File: src/rtl/at_response_parser_if.sv
// at_response_parser_if: UART byte stream into the parser and the parser's receive FIFO write port.
interface at_response_parser_if;
    logic [7:0] rx_data;
    logic rx_data_valid;
    logic fifo_full;
    logic fifo_wr_en;
    logic [7:0] fifo_din;
    modport master(output rx_data, rx_data_valid, fifo_full, input fifo_wr_en, fifo_din);
    modport slave(input rx_data, rx_data_valid, fifo_full, output fifo_wr_en, fifo_din);
endinterface

File: src/rtl/at_response_parser.sv
// at_response_parser: captures one CR LF terminated AT response line into a FIFO and classifies it as OK / ERROR.
module at_response_parser #(
    parameter logic [23:0] TIMEOUT_CYCLES = 24'd1000000
) (
    input  logic clock,
    input  logic reset,
    input  logic arm,
    at_response_parser_if.slave bus,
    output logic line_done,
    output logic resp_ok,
    output logic resp_error,
    output logic timeout,
    output logic overflow,
    output logic [7:0] byte_count,
    output logic [2:0] state
);
    typedef enum logic [2:0] {IDLE = 3'd0, WAIT_BYTE = 3'd1, GOT_CR = 3'd2, DONE = 3'd3, TIMEOUT = 3'd4} state_t;
    localparam logic [39:0] ERROR_TEXT = "ERROR";
    localparam logic [15:0] OK_TEXT = "OK";
    state_t state_q, state_d;
    logic [23:0] timer;
    logic ok_match, err_match, stray_cr;
    logic active, take, is_cr, is_lf, ends_line, content, expired;
    logic [7:0] err_char, ok_char;
    assign active = state_q == WAIT_BYTE || state_q == GOT_CR;
    assign take = active && arm && bus.rx_data_valid;
    assign is_cr = bus.rx_data == 8'h0D;
    assign is_lf = bus.rx_data == 8'h0A;
    assign ends_line = take && state_q == GOT_CR && is_lf;
    assign content = take && !is_cr && !ends_line;
    assign expired = active && arm && !bus.rx_data_valid && timer == TIMEOUT_CYCLES - 24'd1;
    assign err_char = 8'(ERROR_TEXT >> (8 * (3'd4 - byte_count[2:0])));
    assign ok_char = byte_count[0] ? OK_TEXT[7:0] : OK_TEXT[15:8];
    assign state = state_q;

    always_ff @(posedge clock or posedge reset)
        if (reset) state_q <= IDLE;
        else state_q <= state_d;

    always_comb begin
        state_d = IDLE;
        case (state_q)
            IDLE: state_d = arm ? WAIT_BYTE : IDLE;
            WAIT_BYTE, GOT_CR: state_d = !arm ? IDLE : expired ? TIMEOUT : !take ? state_q :
                                         is_cr ? GOT_CR : ends_line ? DONE : WAIT_BYTE;
            DONE: state_d = arm ? DONE : IDLE;
            TIMEOUT: state_d = arm ? TIMEOUT : IDLE;
            default: state_d = IDLE;
        endcase
    end

    always_ff @(posedge clock or posedge reset) begin
        if (reset) begin
            bus.fifo_wr_en <= 1'b0;
            bus.fifo_din <= 8'd0;
            line_done <= 1'b0;
            resp_ok <= 1'b0;
            resp_error <= 1'b0;
            timeout <= 1'b0;
            overflow <= 1'b0;
            byte_count <= 8'd0;
            timer <= 24'd0;
            ok_match <= 1'b0;
            err_match <= 1'b0;
            stray_cr <= 1'b0;
        end else begin
            bus.fifo_wr_en <= take && !bus.fifo_full;
            if (take && !bus.fifo_full) bus.fifo_din <= bus.rx_data;
            line_done <= ends_line;
            if (state_q == IDLE && arm) begin
                resp_ok <= 1'b0;
                resp_error <= 1'b0;
                timeout <= 1'b0;
                overflow <= 1'b0;
                byte_count <= 8'd0;
                timer <= 24'd0;
                ok_match <= 1'b1;
                err_match <= 1'b1;
                stray_cr <= 1'b0;
            end else begin
                if (active) timer <= take ? 24'd0 : timer + 24'd1;
                if (take && bus.fifo_full) overflow <= 1'b1;
                // a CR not followed by the terminating LF means the line is not exactly "OK"
                if (take && state_q == GOT_CR && !is_lf) stray_cr <= 1'b1;
                if (content) begin
                    if (byte_count != 8'hFF) byte_count <= byte_count + 8'd1;
                    if (byte_count < 8'd5 && bus.rx_data != err_char) err_match <= 1'b0;
                    if (byte_count < 8'd2 && bus.rx_data != ok_char) ok_match <= 1'b0;
                end
                if (ends_line) begin
                    resp_ok <= ok_match && byte_count == 8'd2 && !stray_cr;
                    resp_error <= err_match && byte_count >= 8'd5;
                end
                if (expired) timeout <= 1'b1;
            end
        end
    end
endmodule

File: src/flat_wrapper.sv
// flat-port wrapper written by rule: the top's interface ports become plain ports
module at_response_parser_flat 
#(
    parameter logic [23:0] TIMEOUT_CYCLES = 24'd1000000
)
  (clock, reset, arm, line_done, resp_ok, resp_error, timeout, overflow, byte_count, state, bus_rx_data, bus_rx_data_valid, bus_fifo_full, bus_fifo_wr_en, bus_fifo_din);
  at_response_parser_if bus_i ();
  input  logic clock;
  input  logic reset;
  input  logic arm;
  output logic line_done;
  output logic resp_ok;
  output logic resp_error;
  output logic timeout;
  output logic overflow;
  output logic [7:0] byte_count;
  output logic [2:0] state;
  input wire logic [$bits(bus_i.rx_data)-1:0] bus_rx_data;
  input wire logic [$bits(bus_i.rx_data_valid)-1:0] bus_rx_data_valid;
  input wire logic [$bits(bus_i.fifo_full)-1:0] bus_fifo_full;
  output wire logic [$bits(bus_i.fifo_wr_en)-1:0] bus_fifo_wr_en;
  output wire logic [$bits(bus_i.fifo_din)-1:0] bus_fifo_din;
  assign bus_i.rx_data = bus_rx_data;
  assign bus_i.rx_data_valid = bus_rx_data_valid;
  assign bus_i.fifo_full = bus_fifo_full;
  assign bus_fifo_wr_en = bus_i.fifo_wr_en;
  assign bus_fifo_din = bus_i.fifo_din;
  at_response_parser #(.TIMEOUT_CYCLES(TIMEOUT_CYCLES)) u_core (.clock(clock), .reset(reset), .arm(arm), .bus(bus_i), .line_done(line_done), .resp_ok(resp_ok), .resp_error(resp_error), .timeout(timeout), .overflow(overflow), .byte_count(byte_count), .state(state));
endmodule
File: config.mk
export PLATFORM = asap7
export DESIGN_NAME = at_response_parser_flat
export DESIGN_NICKNAME = d
export VERILOG_FILES = /design/src/rtl/at_response_parser_if.sv /design/src/rtl/at_response_parser.sv /design/src/flat_wrapper.sv
export SDC_FILE = /design/constraint.sdc
export NUM_CORES = 1
export LEC_CHECK = 0
export BUFFER_PORTS_ARGS = -buffer_cell BUFx2_ASAP7_75t_R
export CORE_ASPECT_RATIO = 0.6
export CORE_MARGIN = 1
export CORE_UTILIZATION = 55
export CORNER = BC
export CTS_CLUSTER_SIZE = 40
export DETAILED_ROUTE_END_ITERATION = 12
export GPL_TIMING_DRIVEN = 0
export PLACE_DENSITY = 0.88
export SKIP_CTS_REPAIR_TIMING = 1
export SLEW_MARGIN = 0
export SYNTH_ARGS = -nofsm -noshare
export SYNTH_HDL_FRONTEND = slang
export SYNTH_SLANG_ARGS = --single-unit
File: constraint.sdc
# times in ps, capacitances in fF
create_clock -name clock -period 240 [get_ports clock]
set_clock_uncertainty 5 [all_clocks]
set_input_delay 36 -clock clock [delete_from_list [all_inputs] [get_ports clock]]
set_output_delay 36 -clock clock [all_outputs]
set_load 3 [all_outputs]
==> flow_summary.toml, run 1 <==
[global_route]
grt_use_total = 0.0946
grt_pass1_vias = 3260
grt.overflow.total = 0
grt_max_degree = 24
grt_pass1_wl_um = 1580

[die]
io_pins = 38
die-width_um = 14.0
die_h_um = 9.18
dieArea_um2 = 128
start_util = 0.564
coreArea_um2 = 83.8
std_cell_rows = 26

[detailed_routing]
routed_via_density = 7.46
antenna_left = 0
m2_length_um = 365
m3RoutedLength_um = 434
num_vias = 3780
drc = 0
wl_per_cell_um = 1.94
wl_m4_um = 166
drtIter0Drc = 61
routed_wl_um = 986
dr.pass1.iters = 4

[synth]
synth_cell_types = 32
avgSynthCellArea_um2 = 0.135
seq_area_frac_synth = 0.417
yosys_register_bits = 52
synth_area_um2 = 47.2
yosysWarnings = 1
synth_cells = 351

[clock_tree]
clock-sinks = 52
root_buffer = "BUFx4"
cts_buffers = 5
cts_buffer_depth = 2
tritoncts = "done"
clk_latency_ps = 45
path_clk_slew_ps = 21
h-tree-depth = 2

[sta]
setup_viol = 0
min_period_ps = 237
finalSetupTns_ps = 0
grt_setup_unrepaired = "yes"
worstMarginPinSlew_ps = 94.8
final_max_slew_viol_count = 0
fmax_mhz = 4220
setup_ws_ps = 2.75
period_share = 0.989
final-hold-violation-count = 0
slew_headroom = 0.704

[cells_and_area]
fin_cells = 507
area_delta_synth_final_pct = 18.1
antennaDiodeCount = 0
finalInstanceArea_um2 = 55.8
n_fill_cell = 427
nNetsFinal = 467
drive_gt1_frac = 0.312

[worst_hold_path]
min_path_type = "input pin to asynchronous set/reset pin"

[run_status]
status = "finished, final reports clean"

[power_and_ir_drop]
power.share.switching = 0.409
combPwrFrac = 0.516
irDropWorstVdd_uv = 4770
power_density_mw_per_mm2 = 20400
switchingPower_mw = 0.464
p_leak_nw = 29.3
pwr-share-seq = 0.312
p_clk_frac = 0.171
p_int_mw = 0.671

[critical_path]
path_class = "flip-flop to flip-flop"
worstPathRequired_ps = 266
endpoint_kind = "flip-flop"
critPathArrivalTime_ps = 264
r2r_setup_slack_ps = 3
crit_fanout = 6
start_kind = "flip-flop"

[run]
maxCapViolCount = 0

[place]
numPortBuffers = 36
post_dp_cell_area_um2 = 54.2
place_ws_ps = 0.350
dp_hpwl_um = 763
gp_congestion = 0.590
dp_cells = 492
registers in the layout (all words and copies together) (netlist names):
signal / flops
u_core.timer: 24
u_core.bus.fifo_din: 8
u_core.byte_count: 8
u_core.state: 3
u_core.bus.fifo_wr_en: 1
u_core.err_match: 1
u_core.line_done: 1
u_core.ok_match: 1
u_core.overflow: 1
u_core.resp_error: 1
u_core.resp_ok: 1
u_core.stray_cr: 1
u_core.timeout: 1
cell usage after synthesis, drive strengths merged:
cell	number	area share
NAND3	1	0.0034
OA221	1	0.0049
BUF	20	0.034
OAI22	1	0.0031
AOI211	3	0.011
OA33	1	0.0031
XNOR2	4	0.014
NOR2	13	0.024
INV	55	0.051
NAND2	9	0.017
AND5	8	0.020
TIEHI	1	0.00093
AND2	17	0.031
AND3	20	0.037
OR5	6	0.015
OR2	14	0.026
AOI21	7	0.017
NOR3	2	0.0068
OA21	15	0.032
AND4	13	0.028
OAI21	15	0.037
DFFASRHQN	52	0.42
OA211	3	0.0074
AO21	21	0.039
XOR2	7	0.024
AO31	3	0.015
OR3	16	0.030
OR4	19	0.041
OA22	1	0.0031
AO32	3	0.0074
final cells by class:
| cell class | count | area, µm² | area share |
|---|---|---|---|
| flip-flops and latches | 52 | 19.7 | 0.353 |
| multi-input cells | 223 | 23.5 | 0.421 |
| repair buffers | 45 | 3.79 | 0.0680 |
| well taps | 52 | 1.52 | 0.0272 |
| plain buffers | 20 | 1.63 | 0.0293 |
| inverters | 55 | 2.42 | 0.0434 |
| clock inverters | 1 | 0.0729 | 0.00131 |
| tie cells | 52 | 2.27 | 0.0408 |
| clock buffers | 7 | 0.860 | 0.0154 |
critical path, stage by stage, from the launching register on:
cell         delay [ps]
DFFASRHQNx1          45
BUFx6f               17
OR5x1                35
OR4x1                33
BUFx6f               18
OR3x2                27
OR5x1                34
NAND2x1               9
path summary, 6_finish.rpt:
kind,startpoint,end,cells after the start
min,reset,u_core.timer[17]$_DFFE_PP0P_,2
min reg2reg,u_core.stray_cr$_DFFE_PP0P_,u_core.stray_cr$_DFFE_PP0P_,1
max reg2reg,u_core.timer[4]$_DFFE_PP0P_,u_core.timer[22]$_DFFE_PP0P_,7
max,u_core.timer[4]$_DFFE_PP0P_,u_core.timer[22]$_DFFE_PP0P_,7
max in group asynchronous,reset,u_core.byte_count[1]$_DFFE_PP0P_,4
min in group clock,arm,u_core.state[2]$_DFFE_PP0P_,2
power groups by stage:
stage / clock (mW) / combinational, mW / sequential, mW
2_1_floorplan: 0 / 0.476 / 0.358
3_3_place_gp: 0 / 0.566 / 0.361
3_5_place_dp: 0 / 0.577 / 0.362
4_1_cts: 0.195 / 0.578 / 0.354
5_1_grt: 0.205 / 0.608 / 0.358
6_report: 0.194 / 0.586 / 0.355
cell usage in the layout (no fill, tap or decap), types with 15 or more instances in the layout:
cell         synthesis  layout
TIEHIx1              1      52
OA21x2              15      15
OAI21x1             15      15
AND3x1              20      19
BUFx2               18      52
DFFASRHQNx1         52      52
AO21x1              21      21
AND2x2              17      17
OR4x1               19      19
OR3x1               16      15
INVx1               54      54
cell families (layout without fill, tap and decap cells):
| kind of cell | Yosys count | in the layout | share of synthesized area |
|---|---|---|---|
| simple gates | 138 | 138 | 0.279 |
| buf+inv | 75 | 128 | 0.0852 |
| compound gates | 74 | 74 | 0.181 |
| flops | 52 | 52 | 0.417 |
| xor+xnor | 11 | 11 | 0.0373 |
| other cells | 1 | 52 | 0.000926 |
per-layer routing:
metal	vias to the layer above	GRT usage	share of wire
M6	0	0	0
M1	1371	-	-
M5	0	0.0189	0.020
M3	361	0.157	0.44
M2	2015	0.250	0.37
M7	-	0	0
M4	33	0.0399	0.17
through the flow:
stage          hold WS (ps)   util  power, mW
3_3_place_gp           33.4  0.640      0.927
4_1_cts                3.49  0.658       1.13
3_5_place_dp           34.0  0.647      0.939
2_1_floorplan          32.1      -      0.833
5_1_grt                3.30  0.666       1.17
6_report               2.40  0.666       1.14
(Power assumes the default switching activity.)
==> run 2, diff against run 1 <==
--- a/config.mk
+++ b/config.mk
@@ -6,7 +6,6 @@
 export NUM_CORES = 1
 export LEC_CHECK = 0
 export BUFFER_PORTS_ARGS = -buffer_cell BUFx2_ASAP7_75t_R
-export CORE_ASPECT_RATIO = 0.6
 export CORE_MARGIN = 1
 export CORE_UTILIZATION = 55
 export CORNER = BC
==> flow_summary.toml, run 2 (synthesized netlist as in run 1, its figures left out) <==
[critical_path]
critPathArrivalTime_ps = 262
start_kind = "flip-flop"
path_class = "flip-flop to flip-flop"
worstPathRequired_ps = 266
crit_fanout = 7
endpoint_kind = "flip-flop"

[cells_and_area]
largest_register_ffs = 24
largest_registers = "u_core.timer (24), u_core.bus.fifo_din (8), u_core.byte_count (8)"
multiInputGateArea_um2 = 23.5
area_delta_synth_final_pct = 18.5
fin_cells = 523
nNetsFinal = 467
antennaDiodeCount = 0
final_common_cell = "BUFx2"
drive_gt1_frac = 0.312
layout_common_cells = "BUFx2 (59), INVx1 (54), DFFASRHQNx1 (52), TIEHIx1 (52), AO21x1 (21)"
register_area_um2 = 19.7
n_fill_cell = 436
regMostFlops = "u_core.timer"
finalInstanceArea_um2 = 56.0

[place]
place_ws_ps = -3.27
gp_congestion = 0.559
dp_cells = 508
post_dp_cell_area_um2 = 54.6
dp_hpwl_um = 690
numPortBuffers = 36

[detailed_routing]
routed_via_density = 6.76
m2_length_um = 306
drc = 0
wl_m4_um = 99
dr.pass1.iters = 4
drtIter0Drc = 147
num_vias = 3535
wl_per_cell_um = 1.72
m3RoutedLength_um = 470
routed_wl_um = 902
antenna_left = 0

[run_status]
status = "finished, final reports clean"

[global_route]
grt_use_total = 0.0906
grt_max_degree = 23
grt.overflow.total = 0
grt_pass1_wl_um = 1510
grt_pass1_vias = 3290

[clock_tree]
cts_buffers = 5
cts_buffer_depth = 2
root_buffer = "BUFx2"
path_clk_slew_ps = 36
tritoncts = "done"
clk_latency_ps = 44
h-tree-depth = 2
clock-sinks = 52

[sta]
finalSetupTns_ps = 0
worstMarginPinSlew_ps = 95.7
final_max_slew_viol_count = 0
fmax_mhz = 4220
setup_ws_ps = 3.30
setup_viol = 0
period_share = 0.986
final-hold-violation-count = 0
slew_headroom = 0.701
min_period_ps = 237

[die]
dieArea_um2 = 127
coreArea_um2 = 84.8
die_h_um = 11.3
io_pins = 38
start_util = 0.557
std_cell_rows = 34
die-width_um = 11.3

[run]
maxCapViolCount = 0

[power_and_ir_drop]
power_density_mw_per_mm2 = 19900
finalPower_mw = 1.12
irDropWorstVdd_uv = 5540
p_leak_nw = 28.8

[worst_hold_path]
min_path_type = "input pin to flip-flop"
## run 2: cell types whose count changed in the layout (fill, tap and decap cells not counted)
cell,before,now
INVx4,0,1
BUFx8,2,0
BUFx3,9,7
BUFx12f,0,2
BUFx16f,1,0
BUFx4,5,0
BUFx2,52,59
## run 2: layout make-up
type / count / share of cell area
Multi-Input combinational cell: 223 / 0.419
Sequential cell: 52 / 0.352
Timing Repair Buffer: 45 / 0.0669
Inverter: 55 / 0.0432
Tie cell: 52 / 0.0406
Tap cell: 68 / 0.0354
Buffer: 20 / 0.0289
Clock buffer: 6 / 0.0107
Clock inverter: 2 / 0.00286
## run 2: where the power goes
| group | switching, mW | total [mW] | internal [mW] |
|---|---|---|---|
| Sequential | 0.0338 | 0.351 | 0.317 |
| Combinational | 0.322 | 0.595 | 0.273 |
| Clock | 0.109 | 0.171 | 0.0627 |
## run 2: final timing paths
path | start | slack [ps] | end | depth (start not counted)
max | u_core.timer[0]$_DFFE_PP0P_ | 3 | u_core.timer[17]$_DFFE_PP0P_ | 7
min | bus_rx_data_valid | 7 | u_core.state[0]$_DFFE_PP0P_ | 3
max reg2reg | u_core.timer[0]$_DFFE_PP0P_ | 3 | u_core.timer[17]$_DFFE_PP0P_ | 7
min reg2reg | u_core.ok_match$_DFFE_PP0P_ | 33 | u_core.ok_match$_DFFE_PP0P_ | 1
max in group asynchronous | reset | 142 | u_core.timer[6]$_DFFE_PP0P_ | 5
min in group asynchronous | reset | 12 | u_core.bus.fifo_din[3]$_DFFE_PP0P_ | 3
## run 2: critical path: stages, from the launching register on
cell and delay, ps:
DFFASRHQNx1 57, OR5x1 40, OR4x1 34, BUFx6f 18, BUFx3 16, NOR3x1 15, AND4x1 24, AO21x1 12
## run 2: metrics by stage
stage | utilization | hold WS [ps]
final | 0.661 | 7.31
after global routing | 0.661 | 4.51
after CTS | 0.653 | 2.26
after detailed placement | 0.644 | 33.3
after global placement | 0.638 | 32.9
after floorplan | - | 32.1
## run 2: per-layer routing
metal,part of all wire,vias to the layer above,track usage
M1,-,1371,-
M2,0.34,1896,0.202
M3,0.52,243,0.191
M4,0.11,25,0.0223
M5,0.029,0,0.0271
M6,0,0,0
M7,0,-,0
==> run 3, diff against run 2 <==
--- a/config.mk
+++ b/config.mk
@@ -6,6 +6,7 @@
 export NUM_CORES = 1
 export LEC_CHECK = 0
 export BUFFER_PORTS_ARGS = -buffer_cell BUFx2_ASAP7_75t_R
+export CORE_ASPECT_RATIO = 1.5
 export CORE_MARGIN = 1
 export CORE_UTILIZATION = 55
 export CORNER = BC
@@ -13,6 +14,7 @@
 export DETAILED_ROUTE_END_ITERATION = 12
 export GPL_TIMING_DRIVEN = 0
 export PLACE_DENSITY = 0.88
+export REMOVE_ABC_BUFFERS = 1
 export SKIP_CTS_REPAIR_TIMING = 1
 export SLEW_MARGIN = 0
 export SYNTH_ARGS = -nofsm -noshare
==> flow_summary.toml, run 3 (synthesized netlist as in run 1, its figures left out) <==
[run_status]
status = "finished, final reports clean"

[sta]
final_max_slew_viol_count = 0
slew_headroom = 0.669
worstMarginPinSlew_ps = 106
fmax_mhz = 4290
min_period_ps = 233
grt_setup_unrepaired = "no"
period_share = 0.972
setup_ws_ps = 6.66
final-hold-violation-count = 0
setup_viol = 0

[clock_tree]
path_clk_slew_ps = 21
tritoncts = "done"
clock-sinks = 52
cts_buffers = 5
clk_latency_ps = 44
cts_buffer_depth = 2
root_buffer = "BUFx4"
h-tree-depth = 2

[power_and_ir_drop]
irDropWorstVdd_uv = 7020
p_int_mw = 0.642
pwr-share-seq = 0.323
power.share.switching = 0.419
power_density_mw_per_mm2 = 19800
switchingPower_mw = 0.463
p_leak_nw = 28.2
p_clk_frac = 0.154
combPwrFrac = 0.523

[global_route]
grt.overflow.total = 0
grt_use_m4 = 0.0214
grt_pass1_wl_um = 1510
grt_pass1_vias = 3333
grt_use_total = 0.0900
grt_busiest_layer = "M3"
m3_usage = 0.210
grt_max_degree = 24
grt_use_m2 = 0.175

[place]
dp_cells = 503
dp_hpwl_um = 708
numPortBuffers = 37
place_ws_ps = -35.5
gp_congestion = 0.612

[cells_and_area]
drive_gt1_frac = 0.299
register_area_um2 = 19.7
nNetsFinal = 454
largest_registers = "u_core.timer (24), u_core.bus.fifo_din (8), u_core.byte_count (8)"
n_fill_cell = 409
final_common_cell = "INVx1"
layout_common_cells = "INVx1 (54), DFFASRHQNx1 (52), TIEHIx1 (52)"
area_delta_synth_final_pct = 17.9
largest_register_ffs = 24
antennaDiodeCount = 0
multiInputGateArea_um2 = 23.6
fin_cells = 524
regMostFlops = "u_core.timer"

[critical_path]
ff2ff_path_depth = 5
endpoint_kind = "flip-flop"
crit_fanout = 5
critPathArrivalTime_ps = 261
worstPathCellList = "OR4x1, OR3x1, OR5x1, XOR2x2, AND2x2"
worstPathRequired_ps = 267
path_class = "flip-flop to flip-flop"
crit_path_top_delay_cell = "DFFASRHQNx1"
critPathMaxStageDelay_ps = 55
start_kind = "flip-flop"

[die]
start_util = 0.569
std_cell_rows = 41
io_pins = 38
dieArea_um2 = 128
die-width_um = 9.57
die_h_um = 13.4
coreArea_um2 = 83.1

[detailed_routing]
routed_wl_um = 923
wl_per_cell_um = 1.76
drc = 0
antenna_left = 0
routed_via_density = 6.76
dr.pass1.iters = 4
num_vias = 3541
drtIter0Drc = 133

[worst_hold_path]
min_path_type = "input pin to flip-flop"
hold_depth = 2

[run]
maxCapViolCount = 0
-- run 3: final timing paths --
kind                                           endpoint  slack [ps]                         from
setup / recovery           u_core.timer[10]$_DFFE_PP0P_           7  u_core.timer[1]$_DFFE_PP0P_
hold / removal              u_core.state[2]$_DFFE_PP0P_           8                          arm
setup reg to reg           u_core.timer[10]$_DFFE_PP0P_           7  u_core.timer[1]$_DFFE_PP0P_
hold reg to reg             u_core.ok_match$_DFFE_PP0P_          34  u_core.ok_match$_DFFE_PP0P_
max in group asynchronous   u_core.timer[6]$_DFFE_PP0P_         139                        reset
min in group asynchronous  u_core.timer[15]$_DFFE_PP0P_           9                        reset
-- run 3: power by group through the flow --
stage | Combinational, mW | Sequential, mW | Clock, mW
final | 0.578 | 0.357 | 0.171
after detailed placement | 0.518 | 0.391 | 0
after floorplan | 0.421 | 0.383 | 0
after global routing | 0.603 | 0.360 | 0.181
after global placement | 0.506 | 0.390 | 0
after CTS | 0.520 | 0.383 | 0.172
-- run 3: per-layer routing --
metal	up-vias	wire [µm]
M1	1345	-
M2	1939	280
M3	229	529
M4	28	89
M5	0	24
M6	0	0
M7	-	0
-- run 3: area by class of cell --
type                    count  area share
tie cells                  52      0.0408
multi-input cells         223       0.425
well taps                  82      0.0429
clock inverters             2     0.00340
flip-flops and latches     52       0.354
inverters                  55      0.0435
repair buffers             52      0.0804
clock buffers               6      0.0105
-- run 3: critical path, delay by kind of cell, from the launching register on --
kind	cells	cell delay [ps]
flip-flops	1	55
XOR/XNOR	1	27
AND/OR/NAND/NOR	4	133
-- run 3: metrics by stage --
stage / power, mW / utilization / area (µm²) / hold WS [ps] / setup TNS [ps]
2_1_floorplan: 0.804 / - / 47.9 / 32.1 / -20.4
3_3_place_gp: 0.897 / 0.637 / 53.0 / 32.9 / -338
3_5_place_dp: 0.909 / 0.644 / 53.5 / 33.8 / -358
4_1_cts: 1.08 / 0.653 / 54.3 / 6.69 / -422
5_1_grt: 1.14 / 0.670 / 55.7 / 7.12 / 0
6_report: 1.11 / 0.670 / 55.7 / 8.19 / 0
